## src/rtl/rc_pkt_assembler.sv

```systemverilog
// Receive-side USB packet assembler: deserialises the CRC-checked bit stream into a
// PID byte and payload word, then classifies and flags the packet at end of packet.
module rc_pkt_assembler #(
  parameter int PAYLOAD_BITS = 64,
  parameter int CRC_BITS     = 16
) (
  input  logic                    clk,
  input  logic                    rst_n,
  input  logic                    s_in,
  input  logic                    s_valid,
  input  logic                    start_asm,
  input  logic                    end_asm,
  input  logic                    abort,
  input  logic                    rc_CRCerror,
  input  logic                    receive_data,
  input  logic                    receive_hshake,
  output logic [7:0]              pid,
  output logic [PAYLOAD_BITS-1:0] data,
  output logic                    pkt_valid,
  output logic                    pkt_ok,
  output logic                    pid_err,
  output logic                    len_err,
  output logic                    crc_err,
  output logic                    kind_err,
  output logic                    asm_busy
);

  localparam int DATA_LEN = 8 + PAYLOAD_BITS + CRC_BITS;
  localparam int DIDX_W   = $clog2(PAYLOAD_BITS);

  localparam logic [7:0] PID_DATA0 = 8'hC3;
  localparam logic [7:0] PID_DATA1 = 8'h4B;
  localparam logic [7:0] PID_ACK   = 8'hD2;
  localparam logic [7:0] PID_NAK   = 8'h5A;
  localparam logic [7:0] PID_STALL = 8'h1E;

  typedef enum logic [1:0] {
    S_IDLE,
    S_PID,
    S_BODY
  } state_t;

  state_t                  state;
  logic [6:0]              bit_cnt;

  logic                    accept;
  logic [6:0]              cnt_nxt;
  logic [7:0]              pid_nxt;
  logic [PAYLOAD_BITS-1:0] data_nxt;
  logic [DIDX_W-1:0]       data_idx;

  logic                    is_data;
  logic                    is_hshake;
  logic                    pid_bad;
  logic                    len_bad;
  logic                    crc_bad;
  logic                    kind_bad;

  assign accept   = s_valid && (state != S_IDLE);
  assign data_idx = DIDX_W'(bit_cnt - 7'd8);

  // Post-acceptance view of the packet, so a bit landing together with end_asm
  // is included in the end-of-packet evaluation.
  always_comb begin
    // NOTE: every always_comb output gets a default first so no path infers a latch.
    cnt_nxt  = bit_cnt;
    pid_nxt  = pid;
    data_nxt = data;
    if (accept) begin
      if (bit_cnt < 7'd8)
        pid_nxt[bit_cnt[2:0]] = s_in;
      else if (bit_cnt < 7'(8 + PAYLOAD_BITS))
        data_nxt[data_idx] = s_in;
      if (bit_cnt != 7'd127)
        cnt_nxt = bit_cnt + 7'd1;
    end
  end

  always_comb begin
    is_data   = (pid_nxt == PID_DATA0) || (pid_nxt == PID_DATA1);
    is_hshake = (pid_nxt == PID_ACK) || (pid_nxt == PID_NAK) || (pid_nxt == PID_STALL);
    pid_bad   = (pid_nxt[7:4] != ~pid_nxt[3:0]) || !(is_data || is_hshake);
    len_bad   = pid_bad
             || (is_data   && (cnt_nxt != 7'(DATA_LEN)))
             || (is_hshake && (cnt_nxt != 7'd8));
    crc_bad   = rc_CRCerror && is_data;
    kind_bad  = !pid_bad && ((is_data && !receive_data) || (is_hshake && !receive_hshake));
  end

  // NOTE: sequential state uses non-blocking assignments so every register samples
  // pre-edge values regardless of statement order.
  always_ff @(posedge clk or negedge rst_n) begin
    if (!rst_n) begin
      state     <= S_IDLE;
      bit_cnt   <= '0;
      pid       <= '0;
      data      <= '0;
      pkt_valid <= 1'b0;
      pkt_ok    <= 1'b0;
      pid_err   <= 1'b0;
      len_err   <= 1'b0;
      crc_err   <= 1'b0;
      kind_err  <= 1'b0;
      asm_busy  <= 1'b0;
    end else begin
      pkt_valid <= 1'b0;
      pkt_ok    <= 1'b0;
      if (start_asm) begin
        // A start always wins: any packet in flight is dropped silently.
        state    <= S_PID;
        bit_cnt  <= '0;
        pid      <= '0;
        data     <= '0;
        pid_err  <= 1'b0;
        len_err  <= 1'b0;
        crc_err  <= 1'b0;
        kind_err <= 1'b0;
        asm_busy <= 1'b1;
      end else if (state != S_IDLE) begin
        bit_cnt <= cnt_nxt;
        pid     <= pid_nxt;
        data    <= data_nxt;
        if (abort) begin
          state    <= S_IDLE;
          asm_busy <= 1'b0;
        end else if (end_asm) begin
          state     <= S_IDLE;
          asm_busy  <= 1'b0;
          pkt_valid <= 1'b1;
          pkt_ok    <= !(pid_bad || len_bad || crc_bad || kind_bad);
          pid_err   <= pid_bad;
          len_err   <= len_bad;
          crc_err   <= crc_bad;
          kind_err  <= kind_bad;
        end else if ((state == S_PID) && accept && (bit_cnt == 7'd7)) begin
          state <= S_BODY;
        end
      end
    end
  end

endmodule

```

## config.mk

```make
export PLATFORM = ihp-sg13g2
export DESIGN_NAME = rc_pkt_assembler
export DESIGN_NICKNAME = d
export VERILOG_FILES = /design/src/rtl/rc_pkt_assembler.sv
export SDC_FILE = /design/constraint.sdc
export NUM_CORES = 1
export LEC_CHECK = 0
export BUFFER_PORTS_ARGS = -buffer_cell sg13g2_buf_2
export CAP_MARGIN = 40
export CORE_UTILIZATION = 50
export CTS_BUF_LIST = sg13g2_buf_8
export DETAILED_ROUTE_END_ITERATION = 6
export GPL_ROUTABILITY_DRIVEN = 1
export PLACE_DENSITY = 0.74
export SYNTH_ARGS = -nofsm -noshare
export SYNTH_HDL_FRONTEND = slang
export SYNTH_SLANG_ARGS = --single-unit
```

## constraint.sdc

```tcl
create_clock -name clk -period 3 [get_ports clk]
set_input_delay 0.3 -clock clk [delete_from_list [all_inputs] [get_ports clk]]
set_output_delay 0.3 -clock clk [all_outputs]
set_load 0.02 [all_outputs]
```

## ihp-sg13g2_excerpts/config.mk

```make
# Some lines of ihp-sg13g2/config.mk
# A value set with ?= is a default, which the design's own settings replace.
export DONT_USE_CELLS += \
sg13g2_lgcp_1 \
sg13g2_sighold \
sg13g2_slgcp_1 \
sg13g2_dfrbp_2
export IO_PLACER_V ?= Metal2
export IO_PLACER_H ?= Metal3
export CORE_MARGIN ?= 17.5
export PLACE_DENSITY ?= 0.65
export MIN_ROUTING_LAYER    ?= Metal2
export MAX_ROUTING_LAYER    ?= Metal5
```

## ihp-sg13g2_excerpts/tech.lef

```lef
# Some lines of ihp-sg13g2/lef/sg13g2_tech.lef
LAYER Metal2
  TYPE ROUTING ;
  DIRECTION VERTICAL ;
  PITCH 0.48 ;
  WIDTH 0.20 ;
END Metal2
LAYER Metal3
  TYPE ROUTING ;
  DIRECTION HORIZONTAL ;
  PITCH 0.42 ;
  WIDTH 0.20 ;
END Metal3
LAYER Metal4
  TYPE ROUTING ;
  DIRECTION VERTICAL ;
  PITCH 0.48 ;
  WIDTH 0.20 ;
END Metal4
LAYER Metal5
  TYPE ROUTING ;
  DIRECTION HORIZONTAL ;
  PITCH 0.42 ;
  WIDTH 0.20 ;
END Metal5
# Some lines of ihp-sg13g2/lef/sg13g2_stdcell.lef
SITE CoreSite
  CLASS CORE ;
  SIZE 0.48 BY 3.78 ;
END CoreSite
```

## ihp-sg13g2_excerpts/setRC.tcl

```tcl
# Some lines of ihp-sg13g2/setRC.tcl
# Resistance in kohm and capacitance in pF, per um of wire. Final timing uses extracted values instead.
set_layer_rc -layer Metal2 -resistance 2.53519E-03 -capacitance 1.69121E-04
set_layer_rc -layer Metal3 -resistance 1.54329E-03 -capacitance 1.82832E-04
set_layer_rc -layer Metal4 -resistance 6.31424E-04 -capacitance 1.66454E-04
set_layer_rc -layer Metal5 -resistance 6.84051E-04 -capacitance 8.57431E-05
set_wire_rc -signal -resistance 2.07259E-03 -capacitance 1.73072E-04
set_wire_rc -clock -resistance 2.48603E-03 -capacitance 1.44812E-04
```

## ihp-sg13g2_excerpts/cells.lib

```liberty
/* Parts of the Liberty data used for synthesis and timing (excerpt, values as in the source). It
   holds, for a selection of cell families, the type with the most total area after synthesis of the
   first run. It also covers part of the worst setup path after layout of the first run. Delay
   tables are given for some arcs of that path, cut to the rows and columns near its slews and
   loads. Where several tables fit an arc's edges, the slowest sets its delay; tables that set no
   delay on this path are left out. Other cells, attributes and tables are omitted. */
/* ihp-sg13g2/lib/sg13g2_stdcell_typ_1p20V_25C.lib */
library (sg13g2_stdcell_typ_1p20V_25C) {
  delay_model : table_lookup;
  capacitive_load_unit (1,pf);
  leakage_power_unit : "1pW";
  time_unit : "1ns";
  voltage_unit : "1V";
  nom_temperature : 25;
  nom_voltage : 1.2;
  operating_conditions (sg13g2_stdcell_typ_1p20V_25C) {
    process : 1;
    temperature : 25;
    voltage : 1.2;
  }
  lu_table_template (TIMING_DELAY_7x7ds1) {
    variable_1 : input_net_transition;
    variable_2 : total_output_net_capacitance;
  }
  cell (sg13g2_a21o_1) {
    area : 12.7008;
    pin (X) {
      direction : "output";
      function : "((A1*A2)+B1)";
      timing () {
        related_pin : "B1";
        timing_sense : positive_unate;
        timing_type : combinational;
        when : "(A1 * !A2)";
        cell_rise (TIMING_DELAY_7x7ds1) {
          index_1 ("0.0966, 0.174");
          index_2 ("0.001, 0.0234, 0.039");
          values ( \
            "0.0869486, 0.154797, 0.198204", \
            "0.1082, 0.178382, 0.221807" \
          );
        }
      }
    }
    pin (A1) {
      direction : "input";
      capacitance : 0.00271758;
      rise_capacitance : 0.00270998;
      fall_capacitance : 0.00272519;
    }
    pin (A2) {
      direction : "input";
      capacitance : 0.00280734;
      rise_capacitance : 0.00285139;
      fall_capacitance : 0.00276328;
    }
    pin (B1) {
      direction : "input";
      capacitance : 0.00263163;
      rise_capacitance : 0.00269596;
      fall_capacitance : 0.00256731;
    }
  }
  cell (sg13g2_a21oi_1) {
    area : 9.072;
    cell_leakage_power : 114.477;
    pin (Y) {
      direction : "output";
      function : "!((A1*A2)+B1)";
    }
    pin (A1) {
      direction : "input";
      capacitance : 0.00301392;
      rise_capacitance : 0.00298592;
      fall_capacitance : 0.00304192;
    }
    pin (A2) {
      direction : "input";
      capacitance : 0.00304949;
      rise_capacitance : 0.00309582;
      fall_capacitance : 0.00300316;
    }
    pin (B1) {
      direction : "input";
      capacitance : 0.00287829;
      rise_capacitance : 0.0029488;
      fall_capacitance : 0.00280779;
    }
  }
  cell (sg13g2_and3_1) {
    area : 12.7008;
    pin (X) {
      direction : "output";
      function : "(A*B*C)";
      timing () {
        related_pin : "B";
        timing_sense : positive_unate;
        timing_type : combinational;
        cell_rise (TIMING_DELAY_7x7ds1) {
          index_1 ("0.0186, 0.0966, 0.174");
          index_2 ("0.001, 0.0234, 0.039");
          values ( \
            "0.0991048, 0.174572, 0.218677", \
            "0.129781, 0.205969, 0.250111", \
            "0.152556, 0.230409, 0.27465" \
          );
        }
      }
    }
    pin (A) {
      direction : "input";
      capacitance : 0.00253572;
      rise_capacitance : 0.0025286;
      fall_capacitance : 0.00254283;
    }
    pin (B) {
      direction : "input";
      capacitance : 0.00251441;
      rise_capacitance : 0.00255653;
      fall_capacitance : 0.00247229;
    }
    pin (C) {
      direction : "input";
      capacitance : 0.00252248;
      rise_capacitance : 0.00257661;
      fall_capacitance : 0.00246835;
    }
  }
  cell (sg13g2_dfrbpq_1) {
    area : 48.9888;
    cell_leakage_power : 510.516;
    pin (Q) {
      direction : "output";
      function : "IQ";
    }
    pin (CLK) {
      direction : "input";
      capacitance : 0.00276968;
      rise_capacitance : 0.00296935;
      fall_capacitance : 0.00253673;
    }
    pin (D) {
      direction : "input";
      capacitance : 0.00141962;
      rise_capacitance : 0.00140953;
      fall_capacitance : 0.00142972;
    }
    pin (RESET_B) {
      direction : "input";
      capacitance : 0.00508666;
      rise_capacitance : 0.00509659;
      fall_capacitance : 0.00507838;
    }
    ff (IQ,IQN) {
      clear : "RESET_B'";
      clocked_on : "CLK";
      next_state : "D";
    }
  }
  cell (sg13g2_nand3_1) {
    area : 9.072;
    cell_leakage_power : 87.1848;
    pin (Y) {
      direction : "output";
      function : "!(A*B*C)";
    }
    pin (A) {
      direction : "input";
      capacitance : 0.00287977;
      rise_capacitance : 0.00291574;
      fall_capacitance : 0.0028438;
    }
    pin (B) {
      direction : "input";
      capacitance : 0.00300949;
      rise_capacitance : 0.00311491;
      fall_capacitance : 0.00290407;
    }
    pin (C) {
      direction : "input";
      capacitance : 0.00297917;
      rise_capacitance : 0.00310025;
      fall_capacitance : 0.00285809;
    }
  }
  cell (sg13g2_nor4_1) {
    area : 10.8864;
    pin (Y) {
      direction : "output";
      function : "!(A+B+C+D)";
      timing () {
        related_pin : "A";
        timing_sense : negative_unate;
        timing_type : combinational;
        cell_rise (TIMING_DELAY_7x7ds1) {
          index_1 ("0.0186, 0.0966");
          index_2 ("0.001, 0.0234");
          values ( \
            "0.11587, 0.382602", \
            "0.141161, 0.408673" \
          );
        }
      }
    }
    pin (A) {
      direction : "input";
      capacitance : 0.00298675;
      rise_capacitance : 0.0029524;
      fall_capacitance : 0.00302109;
    }
    pin (B) {
      direction : "input";
      capacitance : 0.003003;
      rise_capacitance : 0.00299387;
      fall_capacitance : 0.00301212;
    }
    pin (C) {
      direction : "input";
      capacitance : 0.00297233;
      rise_capacitance : 0.00298617;
      fall_capacitance : 0.00295848;
    }
    pin (D) {
      direction : "input";
      capacitance : 0.00283259;
      rise_capacitance : 0.00292446;
      fall_capacitance : 0.00274073;
    }
  }
  cell (sg13g2_o21ai_1) {
    area : 9.072;
    cell_leakage_power : 126.64;
    pin (Y) {
      direction : "output";
      function : "!((A1+A2)*B1)";
    }
    pin (A1) {
      direction : "input";
      capacitance : 0.00337155;
      rise_capacitance : 0.00346418;
      fall_capacitance : 0.00327892;
    }
    pin (A2) {
      direction : "input";
      capacitance : 0.0033406;
      rise_capacitance : 0.00352754;
      fall_capacitance : 0.00315366;
    }
    pin (B1) {
      direction : "input";
      capacitance : 0.00320963;
      rise_capacitance : 0.00329962;
      fall_capacitance : 0.00311964;
    }
  }
  cell (sg13g2_or4_1) {
    area : 14.5152;
    pin (X) {
      direction : "output";
      function : "(A+B+C+D)";
      timing () {
        related_pin : "C";
        timing_sense : positive_unate;
        timing_type : combinational;
        cell_fall (TIMING_DELAY_7x7ds1) {
          index_1 ("0.0186, 0.0966");
          index_2 ("0.0234, 0.039, 0.0648");
          values ( \
            "0.252877, 0.294672, 0.356589", \
            "0.279143, 0.320768, 0.382448" \
          );
        }
      }
    }
    pin (A) {
      direction : "input";
      capacitance : 0.00258785;
      rise_capacitance : 0.00260102;
      fall_capacitance : 0.00257468;
    }
    pin (B) {
      direction : "input";
      capacitance : 0.00249715;
      rise_capacitance : 0.00253225;
      fall_capacitance : 0.00246206;
    }
    pin (C) {
      direction : "input";
      capacitance : 0.00246439;
      rise_capacitance : 0.00251537;
      fall_capacitance : 0.00241342;
    }
    pin (D) {
      direction : "input";
      capacitance : 0.00238229;
      rise_capacitance : 0.00248657;
      fall_capacitance : 0.00227801;
    }
  }
}
```

### Word-level counts from Yosys, hierarchy flattened

Cells that the tools add are included.

* add/subtract/negate cells: 2
* multiplexer cells: 52
* reduce and logical (&&, ||, !) cells: 38
* order comparisons: 6
* equal/unequal tests: 13
* bitwise logic cells: 1

Operators by type and width (number)
* $mux 64: 5
* $bwmux 64: 1
* $mux 8: 4
* $mux 1: 30
* $mux 7: 4
* $eq 8x7->1 const B: 2
* $eq 8x8->1 const B: 2
* $ne 7x7->1 const B: 2
* $logic_and 1x1->1: 11
* $logic_or 1x1->1: 11
* $mux 2: 5
* $reduce_bool 2->1: 5
* $bwmux 8: 1
* $eq 8x5->1 const B: 1
* $add 7x1->7 const B: 1
* $eq 7x3->1 const B: 1
* $lt 6x7->1 const B: 1
* $lt 7x4->1 const B: 1
* $lt 7x7->1 const B: 1
* $ne 7x4->1 const B: 1
* $demux 1 s6: 1
* $ge 6x1->1 const B: 1
* $sub 6x4->6 const B: 1
* $logic_not 1->1: 5
* other kinds (12): 14

* output and inout port bits: 79
* register bits after elaboration: 88
* input bits: 10
* logic and storage cells: 123

### Longest topological paths before layout

Gate-level depths: netlist of the first run.

* depth in word-level cells: 23
* mapped depth: 9
* mapped depth without buffers: 7

### Least setup slack after synthesis of the first run

No wires, ideal clock.

* kind: register -> register
* from: register bit_cnt[4]
* to: register pkt_ok
* data required time: 2.882 ns
* path slack: 1.479 ns
* period minus slack after synthesis: 1.521 ns
* library setup time: 0.118 ns
* data arrival time: 1.403 ns
* stages on the path, launching flop included: 10
* path buffers: 2
* cell sequence: dfrbpq_1 -> buf_16 -> or4_1 -> buf_4 -> nor4_2 -> mux2_2 -> xnor2_1 -> nor4_1 -> a21o_1 -> and3_1

* word-level cells in the longest chain between the ends: 19
* elaborated cells between the ends (all ways): 40
* those cells by class: 1 x add/sub; 1 x order compare; 9 x eq/ne; 8 x mux; 1 x bitwise; 20 x reduce/logical

Ends and longest elaborated chain
* from (decl): line 44 `logic [6:0] bit_cnt;`
* from (signal assigned): line 120 `bit_cnt <= cnt_nxt;`
* $lt 7x4->1: line 70 `if (bit_cnt < 7'd8)`
* $mux 8: line 70
* $mux 8: line 69 `if (accept) begin`
* $eq 8x8->1 or $eq 8x7->1 (tied branches): line 81 `is_hshake = (pid_nxt == PID_ACK) || (pid_nxt == PID_NAK) || (pid_nxt == PID_STALL);`
* $logic_or 1x1->1 (2 in series): line 81
* $logic_or 1x1->1: line 82 `pid_bad = (pid_nxt[7:4] != ~pid_nxt[3:0]) || !(is_data || is_hshake);`
* $logic_not 1->1: line 82
* $logic_or 1x1->1: line 82
* $logic_or 1x1->1: line 84 `|| (is_data && (cnt_nxt != 7'(DATA_LEN)))`
* $logic_or 1x1->1: line 85 `|| (is_hshake && (cnt_nxt != 7'd8));`
* $logic_or 1x1->1 (2 in series): line 130 `pkt_ok <= !(pid_bad || len_bad || crc_bad || kind_bad);`
* $logic_or 1x1->1 *: line 130
* $logic_not 1->1 *: line 130
* $mux 1 *: line 126 `end else if (end_asm) begin`
* $mux 1 *: line 123 `if (abort) begin`
* $mux 1 *: line 119 `end else if (state != S_IDLE) begin`
* $mux 1 *: line 108 `if (start_asm) begin`
* to (signal assigned): line 130
* to (decl): line 20 `output logic pkt_ok,`

Every way passes the cells marked *; elsewhere a longest branch is shown, timed or not.
A chain may end at the register's enable or synchronous reset.

### Final worst setup path of the first run

* from: register bit_cnt[5]
* to: register pkt_ok

The elaborated chain is that of the path after synthesis.

### Cells and area after synthesis of the first run, for the excerpt's cell types

Cells by type
* dfrbpq_1: number 88, total area 4311.0 um2
* o21ai_1: number 76, total area 689.5 um2
* a21oi_1: number 74, total area 671.3 um2
* nand3_1: number 62, total area 562.5 um2
* nor4_1: number 3, total area 32.7 um2
* a21o_1: number 2, total area 25.4 um2
* and3_1: number 2, total area 25.4 um2
* or4_1: number 1, total area 14.5 um2
* other types (25): number 203, total area 1995.8 um2
* all cells: number 511, total area 8328.1 um2

### Worst setup path after layout of the first run, arc by arc

Extracted parasitics: loads include the wires, and delays are computed at the effective capacitance, not at the whole load.

* kind: register -> register
* clock arrival at the launching flip-flop: 0.2246 ns

Arc by arc
* dfrbpq_1: arc CLK to Q, edge in and out rise to fall, input wire delay 0.0000 ns, input slew 0.0306 ns, output load 0.0225 pF, arc delay 0.2125 ns, arrival at the output 0.4371 ns
* buf_1: arc A to X, edge in and out fall to fall, input wire delay 0.0002 ns, input slew 0.0764 ns, output load 0.0226 pF, arc delay 0.1310 ns, arrival at the output 0.5683 ns
* or4_1: arc C to X, edge in and out fall to fall, input wire delay 0.0002 ns, input slew 0.0781 ns, output load 0.0328 pF, arc delay 0.2977 ns, arrival at the output 0.8662 ns
* nor3_2: arc A to Y, edge in and out fall to rise, input wire delay 0.0007 ns, input slew 0.1316 ns, output load 0.0165 pF, arc delay 0.1727 ns, arrival at the output 1.0396 ns
* mux2_2: arc S to X, edge in and out rise to fall, input wire delay 0.0002 ns, input slew 0.1513 ns, output load 0.0190 pF, arc delay 0.2392 ns, arrival at the output 1.2790 ns
* xnor2_1: arc B to Y, edge in and out fall to fall, input wire delay 0.0002 ns, input slew 0.0601 ns, output load 0.0116 pF, arc delay 0.1326 ns, arrival at the output 1.4118 ns
* nor4_1: arc A to Y, edge in and out fall to rise, input wire delay 0.0000 ns, input slew 0.0861 ns, output load 0.0034 pF, arc delay 0.1661 ns, arrival at the output 1.5779 ns
* a21o_1: arc B1 to X, edge in and out rise to rise, input wire delay 0.0000 ns, input slew 0.1289 ns, output load 0.0077 pF, arc delay 0.1163 ns, arrival at the output 1.6942 ns
* and3_1: arc B to X, edge in and out rise to rise, input wire delay 0.0001 ns, input slew 0.0454 ns, output load 0.0024 pF, arc delay 0.1143 ns, arrival at the output 1.8086 ns

* data arrival time: 1.8086 ns
* data required time: 3.1079 ns
* path slack: 1.2992 ns

==> results of run 1 <==
==> sequential cells by signal, summed over array words and instances (netlist names) <==
signal     cells
pkt_valid      1
bit_cnt        7
len_err        1
kind_err       1
crc_err        1
state          2
pkt_ok         1
pid_err        1
asm_busy       1
pid            8
data          64
==> routing by layer <==
layer	track usage (%)	vias up
Metal2	24.2	1944
Metal3	14.6	140
Metal4	0.340	11
Metal1	-	2096
Metal5	0.269	-
==> final timing paths <==
path                                              from                    to  slack (ps)  cells past startpoint
worst max-delay path            bit_cnt[5]$_DFFE_PN0P_      pkt_ok$_DFF_PN0_        1300                      8
worst min-delay path                           end_asm  state[1]$_DFFE_PN0P_         220                      2
worst max register to register  bit_cnt[5]$_DFFE_PN0P_      pkt_ok$_DFF_PN0_        1300                      8
worst min register to register     crc_err$_DFFE_PN0P_   crc_err$_DFFE_PN0P_         290                      2
max in group asynchronous                        rst_n  data[37]$_DFFE_PN0P_        1930                      4
min in group asynchronous                        rst_n    pid[2]$_DFFE_PN0P_         300                      1
==> through the flow <==
step / hold slack (ps) / area (µm²) / total power (µW) / utilization (%)
floorplan: 287 / 8330 / 1650 / -
global placement: 282 / 9070 / 1690 / 56.5
detailed placement: 284 / 9070 / 1690 / 56.5
CTS: 207 / 9520 / 2410 / 59.3
global route: 199 / 9520 / 2460 / 59.3
finish: 218 / 9520 / 2400 / 59.3
==> critical path, cell delays in order (launching register included) <==
cell and delay [ps]:
dfrbpq_1 210, buf_1 130, or4_1 300, nor3_2 170, mux2_2 240, xnor2_1 130
nor4_1 170, a21o_1 120, and3_1 110
==> power breakdown <==
group	switching, µW	internal [µW]	total [µW]
Sequential	4.03	1590	1600
Combinational	56.5	22.6	79.1
Clock	305	421	726
Total	365	2040	2400
==> area by class of cell <==
class / count / area [µm²]
Sequential cell: 88 / 4310
Clock inverter: 8 / 43.5
Clock buffer: 17 / 401
Multi-Input combinational cell: 364 / 3530
Fill cell: 873 / 6530
Inverter: 15 / 81.6
Timing Repair Buffer: 137 / 1150
==> synthesized netlist by cell type, drive strengths merged (9+ instances only) <==
cell type | count | area (µm²)
nand2 | 30 | 225
nor2 | 24 | 203
inv | 15 | 81.6
buf | 44 | 410
nand2b | 13 | 118
or3 | 9 | 114
nand3 | 62 | 562
nor3 | 12 | 131
mux2 | 9 | 167
o21ai | 76 | 689
or2 | 9 | 81.6
dfrbpq | 88 | 4310
a21oi | 74 | 671
and2 | 12 | 109
==> logic make-up (layout without fill, tap and decap cells) <==
family / Yosys count / count (layout) / synth area share, %
buf+inv: 59 / 177 / 5.90
flops: 88 / 88 / 51.8
compound gates: 159 / 159 / 17.8
mux: 9 / 9 / 2.00
simple gates: 190 / 190 / 21.5
xor+xnor: 6 / 6 / 1.05
==> impl_metrics.env, run 1 <==
export IMPL_status="finished with violations"
export IMPL_violations="max-fanout violations"
export IMPL_arrival_ps=1810
export IMPL_die_area_um2=26900
export IMPL_cap_viol_max_count=0
export IMPL_root_buffer="buf_8"
export IMPL_dp_slack_ps=1280
export IMPL_ir_worst_vdd_mv=3.09
export IMPL_ys_ff_latch=88
export IMPL_critPathMaxFanout=6
export IMPL_drc=0
export IMPL_slew_headroom_pct=76.6
export IMPL_fin_crit_sh_pct=56.7
export IMPL_slew_viol_final=0
export IMPL_seq_area_frac_synth_pct=51.8
export IMPL_start_util_pct=51.9
export IMPL_place_congestion=0.485
export IMPL_port_buffers=88
export IMPL_drt_iter0_markers=285
export IMPL_placed_cells=604
export IMPL_first_global_vias=4216
export IMPL_final_cell_mix="dfrbpq_1 (88), buf_2 (88), o21ai_1 (76), a21oi_1 (74), nand3_1 (62)"
export IMPL_fin_nets=633
export IMPL_core_um2=16000
export IMPL_post_cts_setup_buffer_count=0
export IMPL_setup_viol=0
export IMPL_clk_pin_slew_ps=30
export IMPL_firstDrtPassIters=4
export IMPL_grt_ovfl_total=0
export IMPL_grt_setup_unrepaired="false"
export IMPL_instances_no_fill=629
export IMPL_boundaryPins=89
export IMPL_grt_max_degree=17
export IMPL_ctsHtreeMaxLevel=4
export IMPL_fp_dieW_um=164
export IMPL_clk_latency_ps=230
export IMPL_yosysWarnings=1
export IMPL_n_antenna_cell=0
export IMPL_netlist_instances=511
export IMPL_cts_buffer_depth=2
export IMPL_rows=33
export IMPL_postCtsResizedCells=0
export IMPL_crit_required_ps=3110
export IMPL_tns_ps=0
export IMPL_grt_pass1_wl_um=28900
export IMPL_synth_cell_types=33
export IMPL_clkSinkCount=88
export IMPL_worstSetupEndpointType="flip-flop"
export IMPL_top_layer="Metal5"
export IMPL_ant_nets=0
export IMPL_max_freq_mhz=588
export IMPL_wirelength_metal2_um=9330
export IMPL_start_kind="flip-flop"
export IMPL_p_per_area_nw_per_um2=252
export IMPL_syn_nets=521
export IMPL_via_count=4191
export IMPL_leakage_uw=0.454
export IMPL_tapCellCount=0
export IMPL_hpwl_um=13700
export IMPL_cts_inserted_buffers=17
export IMPL_routed_wirelength_um=18600
export IMPL_cts_hold_buf=0
export IMPL_avgSynthCellArea_um2=16.3
export IMPL_syn_cell_area_um2=8330
export IMPL_grt_usage_pct=9.60
export IMPL_vias_per_cell=6.66
export IMPL_cts_tree="built"
export IMPL_dr_wl_metal4_um=949
export IMPL_drv_fanout=1
export IMPL_antenna_found_initial=0
export IMPL_wl_metal3_um=8130
export IMPL_period_needed_ps=1700
export IMPL_wl_per_cell_um=29.5
export IMPL_worst_slack_ps=1300
export IMPL_worst_pin_slew_ps=588
export IMPL_critPathKind="reg2reg"
export IMPL_die_y_um=164
export IMPL_skew_ps=4.41
export IMPL_layout_drive_gt1_share_pct=19.6
export IMPL_areaGrowthSynthToFinish_pct=14.3
export IMPL_hold_viol=0
export IMPL_synth_flop_cell="dfrbpq_1"
export IMPL_hp_class="in2reg"
No activity file was read; power rests on OpenSTA's default activity.
==> run 2, diff against run 1 <==
--- a/config.mk
+++ b/config.mk
@@ -5,13 +5,14 @@
 export SDC_FILE = /design/constraint.sdc
 export NUM_CORES = 1
 export LEC_CHECK = 0
+export ABC_AREA = 1
 export BUFFER_PORTS_ARGS = -buffer_cell sg13g2_buf_2
 export CAP_MARGIN = 40
 export CORE_UTILIZATION = 50
 export CTS_BUF_LIST = sg13g2_buf_8
 export DETAILED_ROUTE_END_ITERATION = 6
 export GPL_ROUTABILITY_DRIVEN = 1
-export PLACE_DENSITY = 0.74
+export PLACE_DENSITY = 0.75
 export SYNTH_ARGS = -nofsm -noshare
 export SYNTH_HDL_FRONTEND = slang
 export SYNTH_SLANG_ARGS = --single-unit
==> constraint.sdc (replaced) <==
create_clock -name clk -period 1.8 [get_ports clk]
set_input_delay 0.18 -clock clk [delete_from_list [all_inputs] [get_ports clk]]
set_output_delay 0.18 -clock clk [all_outputs]
set_load 0.02 [all_outputs]
==> run 2 against run 1 <==
The flow still finishes with violations (max-fanout violations). Sequential cell count unchanged. Via count shrank 8.0%. Final cell count up 0.64%. Combinational power increased by 78%. Hold slack worse by 47 ps. Total power is 67% higher. Largest cell class unchanged. Largest power group unchanged.
==> impl_metrics.env, run 2 <==
export IMPL_first_global_vias=3762
export IMPL_place_congestion=0.522
export IMPL_dp_slack_ps=200
export IMPL_power_switching_uw=608
export IMPL_cts_buffer_depth=2
export IMPL_top_register="data"
export IMPL_seq_area_frac_synth_pct=56.3
export IMPL_final_cell_mix="a21oi_1 (112), dfrbpq_1 (88), buf_2 (88), nor2_1 (79), nand2_1 (60)"
export IMPL_netlist_instances=494
export IMPL_routed_wirelength_um=15900
export IMPL_skew_ps=4.11
export IMPL_critPathMaxFanout=8
export IMPL_grt_max_degree=17
export IMPL_synth_flop_cell="dfrbpq_1"
export IMPL_cts_tree="built"
export IMPL_grt_pass1_wl_um=25200
export IMPL_slew_headroom_pct=85.0
export IMPL_synth_comb_area_leader="simple AND/OR/NAND/NOR gates"
export IMPL_final_core_util_pct=60.9
export IMPL_p_seq_share_pct=66.5
export IMPL_largest_reg_flops=64
export IMPL_syn_cell_area_um2=7660
export IMPL_hpwl_um=12300
export IMPL_clkSinkCount=88
export IMPL_synth_compound_area_share_pct=15.9
export IMPL_violations="max-fanout violations"
export IMPL_top_regs="data (64), pid (8), bit_cnt (7)"
export IMPL_cts_hold_buf=0
export IMPL_arrival_ps=1710
export IMPL_drc=0
export IMPL_fin_crit_sh_pct=88.8
export IMPL_ys_top_cells_by_area="dfrbpq_1 (56%), a21oi_1 (13%), nor2_1 (7.5%)"
export IMPL_worstSetupEndpointType="flip-flop"
export IMPL_root_buffer="buf_8"
export IMPL_fin_nets=637
export IMPL_post_cts_setup_buffer_count=0
export IMPL_p_per_area_nw_per_um2=441
export IMPL_tapCellCount=0
export IMPL_layout_drive_gt1_share_pct=20.4
export IMPL_die_y_um=159
export IMPL_timing_critical_path_to="kind_err$_DFFE_PN0P_"
export IMPL_die_area_um2=25200
export IMPL_clk_latency_ps=230
export IMPL_critPathKind="reg2reg"
export IMPL_synthSimpleGateAreaFrac_pct=23.2
export IMPL_regArea_um2=4310
export IMPL_cts_inserted_buffers=17
export IMPL_p_clk_share_pct=30.0
export IMPL_period_needed_ps=1600
export IMPL_ant_nets=0
export IMPL_hp_class="in2reg"
export IMPL_ys_ff_latch=88
export IMPL_drt_iter0_markers=189
export IMPL_cap_viol_max_count=0
export IMPL_slowest_stage="dfrbpq_1"
export IMPL_fin_area_um2=9090
export IMPL_muxShareOfSynthArea_pct=0
export IMPL_start_util_pct=51.4
export IMPL_post_dp_cell_area_um2=8650
export IMPL_leakage_uw=0.407
export IMPL_firstDrtPassIters=4
export IMPL_avgSynthCellArea_um2=15.5
export IMPL_crit_required_ps=1910
export IMPL_final_common_cell="a21oi_1"
export IMPL_syn_nets=504
export IMPL_r2r_start="state[0]$_DFFE_PN0P_"
export IMPL_p_int_uw=3400
export IMPL_start_kind="flip-flop"
export IMPL_finalPower_uw=4010
export IMPL_cp_common_cell="nand2_1"
export IMPL_crit_path_max_incr_delay_ps=210
export IMPL_tns_ps=0
export IMPL_drv_fanout=1
export IMPL_postCtsResizedCells=0
export IMPL_fp_dieW_um=159
export IMPL_wl_per_cell_um=25.1
export IMPL_yosys_top_cells_count="a21oi_1 (112), dfrbpq_1 (88), nor2_1 (79)"
export IMPL_worst_pin_slew_ps=376
export IMPL_crit_chain="nor2_2 -> nor3_2 -> buf_1 -> nand2_1 -> nor2_1 -> a21oi_1 -> nor2_1 -> nand2_1 -> or2_1 -> or2_1 -> nand2_1 -> nand2_1 -> nand2_1"
export IMPL_hold_viol=0
export IMPL_multiInputGateArea_um2=3040
export IMPL_rrSetupSlack_ps=200
export IMPL_netlist_area_leader_share_pct=56.3
export IMPL_synth_top_area_cell="dfrbpq_1"
export IMPL_n_antenna_cell=0
export IMPL_fillers=808
export IMPL_synth_xor_area_share_pct=0.568
export IMPL_synth_cell_types=18
export IMPL_grt_usage_pct=8.67
export IMPL_grt_setup_unrepaired="false"
export IMPL_ctsHtreeMaxLevel=4
export IMPL_yosysWarnings=1
export IMPL_slew_viol_final=0
export IMPL_ir_worst_vdd_mv=20.7
export IMPL_sw_frac_of_total_pct=15.2
export IMPL_r2r_cells=13
export IMPL_yosysMostFrequentCell="a21oi_1"
export IMPL_worst_slack_ps=202
export IMPL_setup_viol=0
export IMPL_clk_pin_slew_ps=30
export IMPL_rows=32
export IMPL_vias_per_cell=6.09
export IMPL_antenna_found_initial=0
export IMPL_cp_startpoint="state[0]$_DFFE_PN0P_"
export IMPL_status="finished with violations"
export IMPL_max_freq_mhz=626
export IMPL_areaGrowthSynthToFinish_pct=18.7
export IMPL_via_count=3856
export IMPL_r2r_end="kind_err$_DFFE_PN0P_"
export IMPL_boundaryPins=89
export IMPL_p_comb_share_pct=3.5
export IMPL_core_um2=14900
export IMPL_grt_ovfl_total=0
export IMPL_port_buffers=88
-- run 2: cell types whose count changed in the layout (fill, tap and decap cells not counted), sizes merged, moves of 9 or more --
cell and delta:
nor2 +68, or3 -9, nand2 +37, o21ai -54
a21oi +38, inv +17, and2 -9, nand2b -13
mux2 -9, nand3 -28
-- run 2: cell type report --
type	instances	area share, %
clock inverter	8	0.479
inverter	32	1.96
timing repair buffer	133	12.4
sequential	88	47.4
multi-input combinational	355	33.4
clock buffer	17	4.41
-- run 2: worst min-delay path by stage --
stage | slack (ps) | to | from | cells past startpoint
after floorplan | 280 | asm_busy$_DFFE_PN0P_ | rst_n | 0
after global placement | 280 | crc_err$_DFFE_PN0P_ | crc_err$_DFFE_PN0P_ | 2
after detailed placement | 290 | pid_err$_DFFE_PN0P_ | pid_err$_DFFE_PN0P_ | 2
after CTS | 150 | state[1]$_DFFE_PN0P_ | abort | 3
after global routing | 160 | state[1]$_DFFE_PN0P_ | end_asm | 3
final | 170 | state[1]$_DFFE_PN0P_ | abort | 3
-- run 2: kinds of logic after synthesis --
group / after synthesis
and+or+nand+nor: 218
AOI/OAI and AO/OA: 134
DFF: 88
buffers and inverters: 51
xor gates and xnor gates: 3
-- run 2: critical path, delay by kind of cell (launching register included) --
family	cells	cell delay, ps
flops	1	210
compound gates	1	60
buf+inv	1	180
simple gates	11	1010
-- run 2: power by group through the flow --
| stage | Combinational [µW] | Sequential [µW] | Clock (µW) |
|---|---|---|---|
| after global placement | 137 | 2690 | 0 |
| after floorplan | 65.2 | 2700 | 0 |
| final | 141 | 2670 | 1200 |
| after CTS | 141 | 2670 | 1210 |
| after global routing | 157 | 2670 | 1290 |
| after detailed placement | 140 | 2690 | 0 |
-- run 2: per-layer routing --
layer	global-route usage (%)	up-vias	wire length [µm]
Metal4	0	3	316
Metal5	0	-	21
Metal2	22.6	1807	8410
Metal3	13.2	52	7130
Metal1	-	1994	-
-- run 2: metrics by stage --
step	hold WS, ps	cells
floorplan	277	494
global placement	284	608
detailed placement	292	608
CTS	150	633
global route	163	633
finish	170	633
==> run 3, diff against run 2 <==
--- a/config.mk
+++ b/config.mk
@@ -9,10 +9,11 @@
 export BUFFER_PORTS_ARGS = -buffer_cell sg13g2_buf_2
 export CAP_MARGIN = 40
 export CORE_UTILIZATION = 50
-export CTS_BUF_LIST = sg13g2_buf_8
+export CTS_BUF_LIST = sg13g2_buf_4 sg13g2_buf_8
 export DETAILED_ROUTE_END_ITERATION = 6
 export GPL_ROUTABILITY_DRIVEN = 1
 export PLACE_DENSITY = 0.75
+export RECOVER_POWER = 25
 export SYNTH_ARGS = -nofsm -noshare
 export SYNTH_HDL_FRONTEND = slang
 export SYNTH_SLANG_ARGS = --single-unit
==> constraint.sdc (replaced) <==
create_clock -name clk -period 1.9 [get_ports clk]
set_input_delay 0.19 -clock clk [delete_from_list [all_inputs] [get_ports clk]]
set_output_delay 0.19 -clock clk [all_outputs]
set_load 0.02 [all_outputs]
==> run 3 against run 2 <==
The run still ends with max-fanout violations unresolved. Total power shrank 5.8%. Final cell count decreased by 0.63%. Clock power fell by 7%. Register-to-register slack improved by 90 ps. Wire length shrank 0.79%. Critical path depth increased by 1. Sequential share of layout area is 0.21 points higher. Combinational power is 7% lower. Critical path type unchanged. Largest power group unchanged.
==> impl_metrics.env, run 3 (synthesis gave the netlist of run 2 again) <==
export IMPL_status="finished with violations"
export IMPL_violations="max-fanout violations"
export IMPL_skew_ps=6.80
export IMPL_final_core_util_pct=60.7
export IMPL_areaGrowthSynthToFinish_pct=18.1
export IMPL_grt_max_degree=17
export IMPL_antenna_found_initial=0
export IMPL_fp_dieW_um=159
export IMPL_slew_viol_final=0
export IMPL_crit_required_ps=2120
export IMPL_final_common_cell="a21oi_1"
export IMPL_arrival_ps=1830
export IMPL_start_util_pct=51.4
export IMPL_final_cell_mix="a21oi_1 (112), dfrbpq_1 (88), buf_2 (87), nor2_1 (79), nand2_1 (60)"
export IMPL_drv_fanout=1
export IMPL_p_per_area_nw_per_um2=417
export IMPL_n_antenna_cell=0
export IMPL_clkSinkCount=88
export IMPL_post_cts_setup_buffer_count=0
export IMPL_top_regs="data (64), pid (8), bit_cnt (7)"
export IMPL_die_area_um2=25200
export IMPL_fin_crit_sh_pct=84.6
export IMPL_cts_tree="built"
export IMPL_hpwl_um=12300
export IMPL_drt_iter0_markers=248
export IMPL_grt_pass1_wl_um=25000
export IMPL_max_freq_mhz=622
export IMPL_grt_usage_pct=8.52
export IMPL_layout_drive_gt1_share_pct=20.3
export IMPL_leakage_uw=0.410
export IMPL_slew_headroom_pct=85.2
export IMPL_worstSetupEndpointType="flip-flop"
export IMPL_ir_worst_vdd_mv=4.18
export IMPL_firstDrtPassIters=4
export IMPL_root_buffer="buf_4"
export IMPL_core_um2=14900
export IMPL_grt_ovfl_total=0
export IMPL_routed_wirelength_um=15800
export IMPL_finalPower_uw=3770
export IMPL_ant_nets=0
export IMPL_clk_latency_ps=340
export IMPL_grt_setup_unrepaired="false"
export IMPL_ctsHtreeMaxLevel=4
export IMPL_tns_ps=0
export IMPL_rows=32
export IMPL_clk_pin_slew_ps=30
export IMPL_die_y_um=159
export IMPL_start_kind="flip-flop"
export IMPL_first_global_vias=3829
export IMPL_cts_inserted_buffers=17
export IMPL_largest_reg_flops=64
export IMPL_drc=0
export IMPL_hp_class="in2reg"
export IMPL_critPathKind="reg2reg"
export IMPL_vias_per_cell=6.10
export IMPL_wl_per_cell_um=25.0
export IMPL_setup_viol=0
export IMPL_critPathMaxFanout=8
export IMPL_postCtsResizedCells=0
export IMPL_worst_pin_slew_ps=371
export IMPL_port_buffers=88
export IMPL_hold_viol=0
export IMPL_via_count=3834
export IMPL_cts_hold_buf=0
export IMPL_place_congestion=0.520
export IMPL_cts_buffer_depth=2
export IMPL_cap_viol_max_count=0
export IMPL_top_register="data"
export IMPL_boundaryPins=89
export IMPL_tapCellCount=0
export IMPL_period_needed_ps=1610
export IMPL_rrSetupSlack_ps=290
export IMPL_fin_nets=633
[run 3: cell count changes in the layout (fill, tap and decap cells not counted)]
cell,previous run,this run
buf_1,45,42
buf_4,0,1
buf_2,88,87
buf_8,17,16
[run 3: path summary, 6_finish.rpt]
kind                                        startpoint                    to  cells past startpoint
worst max-delay path            bit_cnt[4]$_DFFE_PN0P_   len_err$_DFFE_PN0P_                     14
min in group asynchronous                        rst_n  kind_err$_DFFE_PN0P_                      1
worst min-delay path                             abort  state[1]$_DFFE_PN0P_                      3
worst min register to register     pid_err$_DFFE_PN0P_   pid_err$_DFFE_PN0P_                      2
worst max register to register  bit_cnt[4]$_DFFE_PN0P_   len_err$_DFFE_PN0P_                     14
max in group asynchronous                        rst_n  data[43]$_DFFE_PN0P_                      3
[run 3: metrics by stage]
step	worst slack (ps)	instance area, µm²	cells	hold slack (ps)
global route	95.2	9050	629	47.4
global placement	366	8620	604	286
finish	292	9050	629	62.2
detailed placement	316	8620	604	281
CTS	315	9060	629	47.1
floorplan	588	7660	494	281
[run 3: final cells by class]
| class | instances | area [µm²] |
|---|---|---|
| Sequential cell | 88 | 4310 |
| Fill cell | 796 | 5870 |
| Timing Repair Buffer | 129 | 1090 |
| Clock inverter | 8 | 43.5 |
| Multi-Input combinational cell | 355 | 3040 |
| Inverter | 32 | 178 |
| Clock buffer | 17 | 392 |
[run 3: critical path, cell delays in order, from the launching register on]
cell and delay, ps:
dfrbpq_1 210, nor2_2 100, nand2_2 70, buf_1 190, nor2_2 110, nand2_1 90, nor2_1 80, a21oi_1 70
nor2_1 90, nand2_1 80, or2_1 150, nand2_2 50, nand3_1 100, nand2_1 50, nand2_1 40
[run 3: report_power, final]
group | internal, µW | total, µW | switching (µW)
logic | 36.1 | 131 | 95.0
registers | 2520 | 2520 | 6.89
clock network | 648 | 1120 | 471
total | 3200 | 3770 | 573
[run 3: per-layer routing]
layer	wire length, µm	GRT usage, %	vias up	share of wire (%)
Metal5	0	0	-	0
Metal4	462	0.0178	0	2.9
Metal3	7140	13.6	97	45
Metal2	8150	21.4	1760	52
Metal1	-	-	1977	-
